==> src/rtl/sisc_ctrl_mc.sv <==
// sisc_ctrl_mc: multi-cycle control unit for the SISC processor.
// Sequences fetch/decode/execute/memory/writeback and drives the datapath strobes.
// Optional feature: define CTRL_SWP_EN to enable the two-cycle SWP writeback (WB then WB2).
// Without it, SWP behaves as NOOP and WB2 is never entered.
module sisc_ctrl_mc #(
  parameter int unsigned OPW = 4,
  parameter int unsigned STW = 4,
  parameter int unsigned TMO = 15
) (
  input  logic           clk,
  input  logic           rst_f,
  input  logic [OPW-1:0] opcode,
  input  logic [OPW-1:0] mm,
  input  logic [STW-1:0] stat,
  input  logic           mem_rdy,
  output logic           mem_req,
  output logic           mem_we,
  output logic           rf_we,
  output logic           br_sel,
  output logic           pc_sel,
  output logic           ir_load,
  output logic           pc_write,
  output logic           pc_rst,
  output logic           rb_sel,
  output logic [1:0]     wb_sel,
  output logic [1:0]     alu_op,
  output logic           halted,
  output logic           err,
  output logic [3:0]     state
);

  typedef enum logic [3:0] {
    StStart0  = 4'd0,
    StStart1  = 4'd1,
    StFetch   = 4'd2,
    StDecode  = 4'd3,
    StExecute = 4'd4,
    StMem     = 4'd5,
    StWb      = 4'd6,
    StWb2     = 4'd7,
    StHalt    = 4'd8
  } state_e;

  localparam logic [OPW-1:0] OpLod = OPW'(1);
  localparam logic [OPW-1:0] OpStr = OPW'(2);
  localparam logic [OPW-1:0] OpSwp = OPW'(3);
  localparam logic [OPW-1:0] OpBra = OPW'(4);
  localparam logic [OPW-1:0] OpBrr = OPW'(5);
  localparam logic [OPW-1:0] OpBne = OPW'(6);
  localparam logic [OPW-1:0] OpBnr = OPW'(7);
  localparam logic [OPW-1:0] OpAlu = OPW'(8);
  localparam logic [OPW-1:0] OpHlt = OPW'(15);
  localparam logic [OPW-1:0] MmImm = OPW'(8);

  localparam int unsigned MW = (OPW > STW) ? OPW : STW;
  localparam logic [7:0]  TmoCnt = 8'(TMO);

  state_e     state_q, state_d;
  logic [7:0] cnt_q, cnt_d;
  logic       err_q, err_d;

  logic is_lod, is_str, is_swp, is_alu, is_hlt;
  logic is_bra, is_brr, is_bne, is_bnr, is_br;
  logic flag_hit, br_taken, mem_tmo;
  logic [MW-1:0] hit_vec;
  logic [1:0] alu_mode;

  assign is_lod = (opcode == OpLod);
  assign is_str = (opcode == OpStr);
  assign is_swp = (opcode == OpSwp);
  assign is_alu = (opcode == OpAlu);
  assign is_hlt = (opcode == OpHlt);
  assign is_bra = (opcode == OpBra);
  assign is_brr = (opcode == OpBrr);
  assign is_bne = (opcode == OpBne);
  assign is_bnr = (opcode == OpBnr);
  assign is_br  = is_bra | is_brr | is_bne | is_bnr;

  assign hit_vec  = MW'(stat) & MW'(mm);
  assign flag_hit = |hit_vec;
  assign br_taken = ((is_bra | is_brr) & flag_hit) | ((is_bne | is_bnr) & ~flag_hit);
  // Timeout only fires when the memory is still not ready with the count at its limit.
  assign mem_tmo  = ~mem_rdy & (cnt_q == TmoCnt);
  assign alu_mode = is_alu ? ((mm == MmImm) ? 2'b01 : 2'b00) : 2'b10;

  // State, wait counter and sticky error register.
  always_ff @(posedge clk or negedge rst_f) begin
    if (!rst_f) begin
      state_q <= StStart1;
      cnt_q   <= '0;
      err_q   <= 1'b0;
    end else begin
      state_q <= state_d;
      cnt_q   <= cnt_d;
      err_q   <= err_d;
    end
  end

  // Next-state, wait counting and timeout detection.
  always_comb begin
    state_d = state_q;
    cnt_d   = '0;
    err_d   = err_q;
    case (state_q)
      StStart0: state_d = StStart1;
      StStart1: state_d = StFetch;
      StFetch: begin
        if (mem_rdy) begin
          state_d = StDecode;
        end else if (mem_tmo) begin
          state_d = StHalt;
          err_d   = 1'b1;
        end else begin
          cnt_d = cnt_q + 8'd1;
        end
      end
      StDecode: state_d = is_hlt ? StHalt : StExecute;
      StExecute: begin
        if (is_br) begin
          state_d = StFetch;
        end else if (is_lod || is_str) begin
          state_d = StMem;
        end else if (is_alu) begin
          state_d = StWb;
`ifdef CTRL_SWP_EN
        end else if (is_swp) begin
          state_d = StWb;
`endif
        end else begin
          state_d = StFetch;
        end
      end
      StMem: begin
        if (mem_rdy) begin
          state_d = is_str ? StFetch : StWb;
        end else if (mem_tmo) begin
          state_d = StHalt;
          err_d   = 1'b1;
        end else begin
          cnt_d = cnt_q + 8'd1;
        end
      end
`ifdef CTRL_SWP_EN
      StWb:  state_d = is_swp ? StWb2 : StFetch;
`else
      StWb:  state_d = StFetch;
`endif
      StWb2: state_d = StFetch;
      StHalt: state_d = StHalt;
      default: state_d = StStart0;
    endcase
  end

  // Output decode from present state and inputs; reset forces only pc_rst.
  always_comb begin
    mem_req  = 1'b0;
    mem_we   = 1'b0;
    rf_we    = 1'b0;
    br_sel   = 1'b0;
    pc_sel   = 1'b0;
    ir_load  = 1'b0;
    pc_write = 1'b0;
    pc_rst   = 1'b0;
    rb_sel   = 1'b0;
    wb_sel   = 2'b00;
    alu_op   = 2'b10;
    if (!rst_f) begin
      pc_rst = 1'b1;
    end else begin
      case (state_q)
        StStart0, StStart1: begin
          pc_rst = 1'b1;
          pc_sel = 1'b1;
          br_sel = 1'b1;
        end
        StFetch: begin
          mem_req = 1'b1;
          if (mem_rdy) begin
            ir_load  = 1'b1;
            pc_write = 1'b1;
          end
        end
        StExecute: begin
          alu_op = alu_mode;
          br_sel = is_bra | is_bne;
          if (is_br && br_taken) begin
            pc_write = 1'b1;
            pc_sel   = 1'b1;
          end
        end
        StMem: begin
          mem_req = 1'b1;
          mem_we  = is_str;
        end
        StWb: begin
          alu_op = alu_mode;
          rf_we  = is_alu | is_lod | is_swp;
          wb_sel = is_lod ? 2'b01 : (is_swp ? 2'b10 : 2'b00);
        end
        StWb2: begin
          rb_sel = 1'b1;
          rf_we  = 1'b1;
        end
        default: ;
      endcase
    end
  end

  assign halted = (state_q == StHalt);
  assign err    = err_q;
  assign state  = state_q;

endmodule

==> config.mk <==
export PLATFORM = asap7
export DESIGN_NAME = sisc_ctrl_mc
export DESIGN_NICKNAME = d
export VERILOG_FILES = /design/src/rtl/sisc_ctrl_mc.sv
export SDC_FILE = /design/constraint.sdc
export NUM_CORES = 1
export LEC_CHECK = 0
export ABC_AREA = 1
export BUFFER_PORTS_ARGS = -buffer_cell BUFx2_ASAP7_75t_R
export CAP_MARGIN = 5
export CORE_MARGIN = 1.5
export CORE_UTILIZATION = 50
export CORNER = WC
export CTS_CLUSTER_SIZE = 20
export DETAILED_ROUTE_END_ITERATION = 10
export PLACE_DENSITY = 0.76
export REMOVE_ABC_BUFFERS = 1
export SYNTH_ARGS = -nofsm -noshare
export SYNTH_HDL_FRONTEND = slang
export SYNTH_SLANG_ARGS = --single-unit
==> constraint.sdc <==
# times in ps, capacitances in fF
create_clock -name clk -period 470 [get_ports clk]
set_clock_uncertainty 20 [all_clocks]
set_input_delay 94 -clock clk [delete_from_list [all_inputs] [get_ports clk]]
set_output_delay 94 -clock clk [all_outputs]
set_load 5 [all_outputs]
Word-level counts from Yosys, hierarchy flattened. Cells that the tools add are included.

Register bits after elaboration: 13. Bits of input ports: 15. Output and inout port bits: 19. Word-level logic and storage cells: 86.

Add/sub/neg operators: 1. Eq/ne operators: 19. Mux-type cells: 40. Bitwise gates (word level): 14. Reductions and logical operators: 9.

Operator list (number): $eq A4 B3 Y1 const B (8); $pmux W4 S7 (1); $mux W8 (3); $mux W1 (17); $eq A4 B2 Y1 const B (4); $eq A4 B4 Y1 const B (4); $mux W4 (4); $mux W2 (7); $mux W3 (4); $add A8 B1 Y8 const B (1); $eq A4 B1 Y1 const B (2); $eq A8 B4 Y1 const B (1); $or A1 B1 Y1 (8); $pmux W1 S2 (4); $reduce_or A2 Y1 (3); $and A4 B4 Y4 (1); $logic_not A4 Y1 (1); $reduce_or A4 Y1 (1); $and A1 B1 Y1 (3); $reduce_and A3 Y1 (1); $reduce_or A3 Y1 (1); $not A1 Y1 (2); $logic_and A1 B1 Y1 (1); $logic_or A1 B1 Y1 (1).

Logic depth before layout (Yosys ltp). Gate-level depths: netlist (run 1).

Depth after elaboration: 9. Gate-level depth with buffers: 8. Depth with buffers taken out: 7.

Worst setup path after synthesis (run 1). OpenSTA, ideal clock, no wires.

Path kind: flip-flop to output port. Start: reg state_q[3] (netlist: state[3]). End: out alu_op[0]. Data arrival time: 347.0 ps. Required time: 356.0 ps. Slack: 9.0 ps. Cell stages (with the launch flop): 6. Path buffers: 0. Path through: DFFASRHQNx1 -> INVx5 -> NOR2x2 -> AND3x1 -> NAND2x1 -> NOR2x1.

Cells in the longest elaborated chain, start to end: 4. Elaborated cells between the ends (all ways): 5. Classes of those cells: eq/ne: 2; mux: 2; reduce/logical: 1.

Ends and longest elaborated chain: from (decl) (line 58) `state_e state_q, state_d;`; from (signal assigned) (line 89) `state_q <= StStart1;`; from (signal assigned) (line 93) `state_q <= state_d;`; $eq A4 B3 Y1 (line 170) `case (state_q)`; $reduce_or A2 Y1 (no line) *; $mux W2 * (line 170); $mux W2 * (line 167) `if (!rst_f) begin`; to (decl) (line 26) `output logic [1:0] alu_op,`.

Every way passes the cells marked *; elsewhere a longest branch is shown, timed or not.

Worst setup path after layout (run 1).
Start: reg state_q[3] (netlist: state[3]). End: out pc_write.

Cells in the longest elaborated chain, start to end: 3. Elaborated cells between the ends (all ways): 4. Classes of those cells: eq/ne: 2; mux: 2.

Ends and longest elaborated chain: $eq A4 B3 Y1 / $eq A4 B2 Y1 (equally long branches) (line 170); $pmux W1 S2 * (line 170); $mux W1 * (line 167); to (decl) (line 22) `output logic pc_write,`.

Marked as above.

==> results.cfg, run 1 <==
[synthesis]
yosys_register_bits = 13
synth.cells.most_frequent = INVx1_ASAP7_75t_R (21), NAND2x1_ASAP7_75t_R (18), DFFASRHQNx1_ASAP7_75t_R (13), AND2x2_ASAP7_75t_R (11)
async_reset_ff_frac = 1.00
synth.lib_cells_used.distinct = 29
synth.cell_area_sq_um = 17.4
netlist_top_cells_area = DFFASRHQNx1_ASAP7_75t_R (28%), NAND2x1_ASAP7_75t_R (9.1%), AOI21x1_ASAP7_75t_R (6.7%), AND2x2_ASAP7_75t_R (5.5%), NAND3x1_ASAP7_75t_R (5.5%)
synthMostInstantiatedCell = INVx1_ASAP7_75t_R
yosysWarningCount = 1
avgSynthCellArea_sq_um = 0.126
synth_top_flop_cell = DFFASRHQNx1_ASAP7_75t_R
netlist.top_cell.by_area = DFFASRHQNx1_ASAP7_75t_R
synth-seq-area-share = 0.284
syn-instance-count = 138
netlist.area_leader.share = 0.284

[min_path]
worst_min_path_class = in2async

[detailed_routing]
detail_route.iter0.violations = 26
routed_wire_length_per_instance_microns = 1.45
wl_m2_microns = 112
antenna_left = 0
routed_wirelength_microns = 349
m3_routed_wirelength_microns = 180
detailroute.via_count = 1385
wl_m4_microns = 27
dr.pass1.iters = 2
vias_per_cell = 5.75
drc = 0

[worst_setup_path]
crit_path_cell_trace = BUFx3 > AND2x4 > NAND2x2 > OR3x1 > NAND2x1 > BUFx3
reg2reg_depth = 8
cp_slowest_stage_delay_ps = 113
reg2reg_to = cnt_q[6]
cp-startpoint = state[3]
cp_top_family = simple AND/OR/NAND/NOR gates
criticalPathCategory = reg2out
worstPathBufferInverterCount = 2
highest_net_fanout_along_the_worst_path = 4
endpoint_kind = output pin
path_depth = 6
worstSetupEndpoint = pc_write
cpMaxStageDelayCell = DFFASRHQNx1_ASAP7_75t_R
critPathMostFrequentCell = BUFx3_ASAP7_75t_R
timing.critical_path.arrival_ps = 373
regToRegStartpoint = state[3]
critical_path.startpoint_type = register
critical_path_required_ps = 356
reg2reg_setup_slack_ps = 15

[global_routing]
grt_max_degree = 9
wire_length_of_the_first_global_routing_pass_microns = 592
vias_in_the_first_global_route = 1376
gr-usage-all-layers = 0.0574
total_gr_overflow = 0

[clock_tree]
ctsRootBufferMaster = BUFx2_ASAP7_75t_R
cts.clk_slew.worst_paths_ps = 39
hold_buffers = 0
tritoncts_clock_tree = done
number_of_h_tree_levels = 1
clock-sinks = 13
clk_latency_ps = 62
cts_buffers = 3
bufs_on_longest_clock_path = 2

[finish]
drive_gt1_frac = 0.397
areaGrowthSynthToFinish_pct = 32.9
antenna_diode_instance_count = 0
finish.net_count = 215
finalInstanceArea_sq_um = 23.1
layoutNonFillerInstCount = 241

[outcome]
violations_in_the_final_reports = negative setup slack
outcome = complete, but fails checks

[pwr]
switching_portion_of_total_power = 0.496
peakVddDrop_v = 0.00441
static-leakage-power_nw = 272
clock_power_share = 0.124
combinationalPowerShare = 0.694
p_int_mw = 0.0818
switchingPower_mw = 0.0809
power-per-cell-area_nw_per_um2 = 7060
share_seq_of_total_power = 0.182

[floorplanning]
coreArea_sq_um = 33.1
number_of_i_o_pins = 34
rows = 21
die-height_microns = 8.89
die_width_microns = 8.89
floorplan.die_area_sq_um = 79.1
initial_utilization = 0.525

[placed_design]
place_ws_ps = 23.2
placement.cell_area_sq_um = 21.5
io_buffer_count = 33
hpwlAfterDp_microns = 300
place_inst = 229
gp_routability_congestion = 0.490

[sta]
max_slew_headroom = 0.655
finalSetupViolCount = 7
fmax_ghz = 2.06
final-hold-violation-count = 0
tightestPinTransition_ps = 110
grt_setup_unrepaired = true
setup_total_negative_slack_ps = -73.8
final_min_period_over_clock_period = 1.04
setup_slack_after_layout_ps = -16.5
report.final.slew_viol_count = 0
final.min_clock_period_ps = 487

[flow_run]
cap_violations = 0
flip-flops by register name, indices dropped and copies added (netlist names):
signal / count
state: 4
cnt_q: 8
err: 1
worst min path at each step:
| stage | startpoint | endpoint | slack [ps] |
|---|---|---|---|
| final | rst_f | err | 48 |
| after global routing | rst_f | err | 46 |
| after CTS | rst_f | err | 47 |
| after detailed placement | err | err | 61 |
| after global placement | err | err | 62 |
| after floorplan | rst_f | state[0] | 31 |
metrics by stage:
stage               utilization  hold WS, ps  power (mW)
global placement          0.652         61.5       0.128
global route              0.698         45.8       0.170
detailed placement        0.652         61.2       0.130
finish                    0.698         48.2       0.163
CTS                       0.697         47.1       0.163
floorplan                     -         31.2       0.107
power groups by stage:
stage / logic [mW] / clock network [mW] / registers, mW
2_1_floorplan: 0.0727 / 0 / 0.0342
3_3_place_gp: 0.0984 / 0 / 0.0300
3_5_place_dp: 0.0994 / 0 / 0.0302
4_1_cts: 0.113 / 0.0205 / 0.0296
5_1_grt: 0.118 / 0.0214 / 0.0301
6_report: 0.113 / 0.0202 / 0.0296
final cells by class:
class,instances,area (sq um)
clock buffers,4,0.423
fillers,175,9.99
inverters,24,1.25
multi-input cells,98,11.0
flip-flops and latches,13,4.93
well taps,42,1.22
tie cells,13,0.569
repair buffers,47,3.72
cells in the final DEF, fill, tap and decap left out, drive strengths merged:
| cell | netlist | final |
|---|---|---|
| NAND2 | 21 | 21 |
| OAI21 | 5 | 5 |
| NOR2 | 14 | 14 |
| INV | 24 | 24 |
| AND2 | 11 | 11 |
| AOI21 | 10 | 10 |
| AOI22 | 3 | 3 |
| XNOR2 | 1 | 1 |
| NAND3 | 6 | 6 |
| NOR3 | 2 | 2 |
| AND4 | 4 | 4 |
| OR3 | 1 | 1 |
| OA21 | 2 | 2 |
| OR4 | 1 | 1 |
| DFFASRHQN | 13 | 13 |
| BUF | 2 | 51 |
| XOR2 | 2 | 2 |
| AO21 | 5 | 5 |
| AOI211 | 1 | 1 |
| TIEHI | 1 | 13 |
| AND3 | 9 | 9 |
metal layers:
layer | up-vias | share of wire | track usage
M1 | 552 | - | -
M2 | 724 | 0.32 | 0.110
M3 | 76 | 0.52 | 0.128
M4 | 33 | 0.077 | 0.0131
M5 | 0 | 0.086 | 0.0264
M6 | 0 | 0 | 0
M7 | - | 0 | 0
cell families (layout without fill, tap and decap cells):
group | after synthesis | count (layout) | share of synthesized area
other cells | 1 | 13 | 0.00252
flops | 13 | 13 | 0.284
buf+inv | 26 | 75 | 0.0957
compound gates | 26 | 26 | 0.173
xor+xnor | 3 | 3 | 0.0277
simple gates | 69 | 69 | 0.417
timing repair:
| item | in CTS | in global routing |
|---|---|---|
| resized for setup | 17 | 2 |
| setup endpoints to repair | 12 | 12 |
| setup buffers | 8 | 0 |
| pin swaps | 11 | 4 |
Note: power is estimated with default switching activity, not from simulation.
==> run 2: changes to the inputs <==
CORE_UTILIZATION = 41   (was 50)
PLACE_DENSITY = 0.65   (was 0.76)
clock period = 579 ps   (was 470 ps; I/O delays follow)
==> run 2 against run 1 <==
Net effect:
- largest cell class unchanged
- sequential share of layout area up 1.2 points
- hold slack worse by 15 ps
- critical endpoint unchanged
- highest routed layer unchanged
- register-to-register slack better by 130 ps
- cell area down 5.5%
- the run now ends clean
==> results.cfg, run 2 (synthesis results as in run 1) <==
[pwr]
peakVddDrop_v = 0.00189
share_seq_of_total_power = 0.232
switching_portion_of_total_power = 0.537
static-leakage-power_nw = 232
p_int_mw = 0.0527
switchingPower_mw = 0.0615
combinationalPowerShare = 0.666
power-per-cell-area_nw_per_um2 = 5250
total_power_mw = 0.114
clock_power_share = 0.102

[finish]
largest-register = cnt_q
largest_register_ff_count = 8
layoutNonFillerInstCount = 235
areaGrowthSynthToFinish_pct = 25.6
finish.net_count = 205
drive_gt1_frac = 0.365
antenna_diode_instance_count = 0
layout_commonest_cell = BUFx2_ASAP7_75t_R
most_used_cells_in_the_layout_excluding_fill_and_tap_cells = BUFx2_ASAP7_75t_R (41), INVx1_ASAP7_75t_R (21), NAND2x1_ASAP7_75t_R (18)

[detailed_routing]
detailroute.via_count = 1320
dr.pass1.iters = 2
drc = 0
vias_per_cell = 5.62
routed_wirelength_microns = 342
antenna_left = 0
detail_route.iter0.violations = 3
routed_wire_length_per_instance_microns = 1.46

[sta]
setup_total_negative_slack_ps = 0
final.min_clock_period_ps = 556
report.final.slew_viol_count = 0
max_slew_headroom = 0.665
finalSetupViolCount = 0
tightestPinTransition_ps = 107
fin_hold_ws_ps = 32.9
final-hold-violation-count = 0
final_min_period_over_clock_period = 0.960
grt_setup_unrepaired = false
fmax_ghz = 1.80

[clock_tree]
cts_buffers = 3
bufs_on_longest_clock_path = 2
tritoncts_clock_tree = done
cts.clk_slew.worst_paths_ps = 34
clock-sinks = 13
clk_latency_ps = 60
number_of_h_tree_levels = 1
hold_buffers = 0
ctsRootBufferMaster = BUFx2_ASAP7_75t_R

[floorplanning]
rows = 23
number_of_i_o_pins = 34
die-height_microns = 9.51
die_width_microns = 9.51
floorplan.die_area_sq_um = 90.4
coreArea_sq_um = 40.2
initial_utilization = 0.432

[placed_design]
place_inst = 229
io_buffer_count = 33
hpwlAfterDp_microns = 306
gp_routability_congestion = 0.476

[worst_setup_path]
reg2reg_setup_slack_ps = 142
timing.critical_path.arrival_ps = 420
endpoint_kind = output pin
criticalPathCategory = reg2out
critical_path.startpoint_type = register
critical_path_required_ps = 443
critPathMostFrequentCell = BUFx2_ASAP7_75t_R
cp_slowest_stage_delay_ps = 123
crit_path_cell_trace = BUFx2 > AND2x2 > NAND2x2 > OR3x1 > NAND2x1 > BUFx2
cpMaxStageDelayCell = DFFASRHQNx1_ASAP7_75t_R
highest_net_fanout_along_the_worst_path = 4

[global_routing]
wire_length_of_the_first_global_routing_pass_microns = 554
total_gr_overflow = 0
grt_max_degree = 14
vias_in_the_first_global_route = 1268
gr-usage-all-layers = 0.0474

[flow_run]
cap_violations = 0

[outcome]
outcome = completed

[min_path]
worst_min_path_class = in2async
==> run 2: per-stage QoR <==
| step | instance area [sq um] | worst slack [ps] | utilization |
|---|---|---|---|
| after floorplan | 17.5 | 93.2 | - |
| after global placement | 21.4 | 92.8 | 0.531 |
| after detailed placement | 21.4 | 87.0 | 0.531 |
| after CTS | 21.7 | 13.9 | 0.538 |
| after global routing | 21.8 | 9.92 | 0.542 |
| final | 21.8 | 23.4 | 0.542 |
==> run 2: path summary, 6_finish.rpt <==
path | from | endpoint | depth (start not counted)
setup / recovery | state[3] | pc_write | 6
hold / removal | rst_f | state[1] | 1
setup reg to reg | state[1] | cnt_q[6] | 7
hold reg to reg | err | err | 1
max in group asynchronous | rst_f | cnt_q[7] | 2
min in group clk | err | err | 1
==> run 2: power by group through the flow <==
| stage | combinational, mW | sequential (mW) | clock [mW] |
|---|---|---|---|
| floorplan | 0.0591 | 0.0278 | 0 |
| global placement | 0.0754 | 0.0272 | 0 |
| detailed placement | 0.0758 | 0.0273 | 0 |
| CTS | 0.0760 | 0.0269 | 0.0121 |
| global route | 0.0798 | 0.0270 | 0.0127 |
| finish | 0.0762 | 0.0266 | 0.0116 |
==> run 2: repair_timing <==
item	in CTS	in global routing
setup buffers	0	2
resized for setup	0	0
setup endpoints to repair	0	1
==> run 2: cell type report <==
class                   instances  area (sq um)
clock buffers                   4         0.292
well taps                      46          1.34
inverters                      24          1.25
repair buffers                 37          2.70
multi-input cells              98          10.7
tie cells                      13         0.569
flip-flops and latches         13          4.93
fillers                       240          18.4
==> run 2: metal layers <==
metal	track usage	vias up	routed length [microns]
M5	0.0180	0	25
M4	0.0178	28	23
M2	0.103	696	133
M3	0.0930	64	159
M7	0	-	0
M6	0	0	0
M1	-	532	-
==> run 2: worst max-delay path, delay by kind of cell (launching register included) <==
family,cells,cell delay [ps]
flops,1,123
simple gates,4,142
buf+inv,2,92
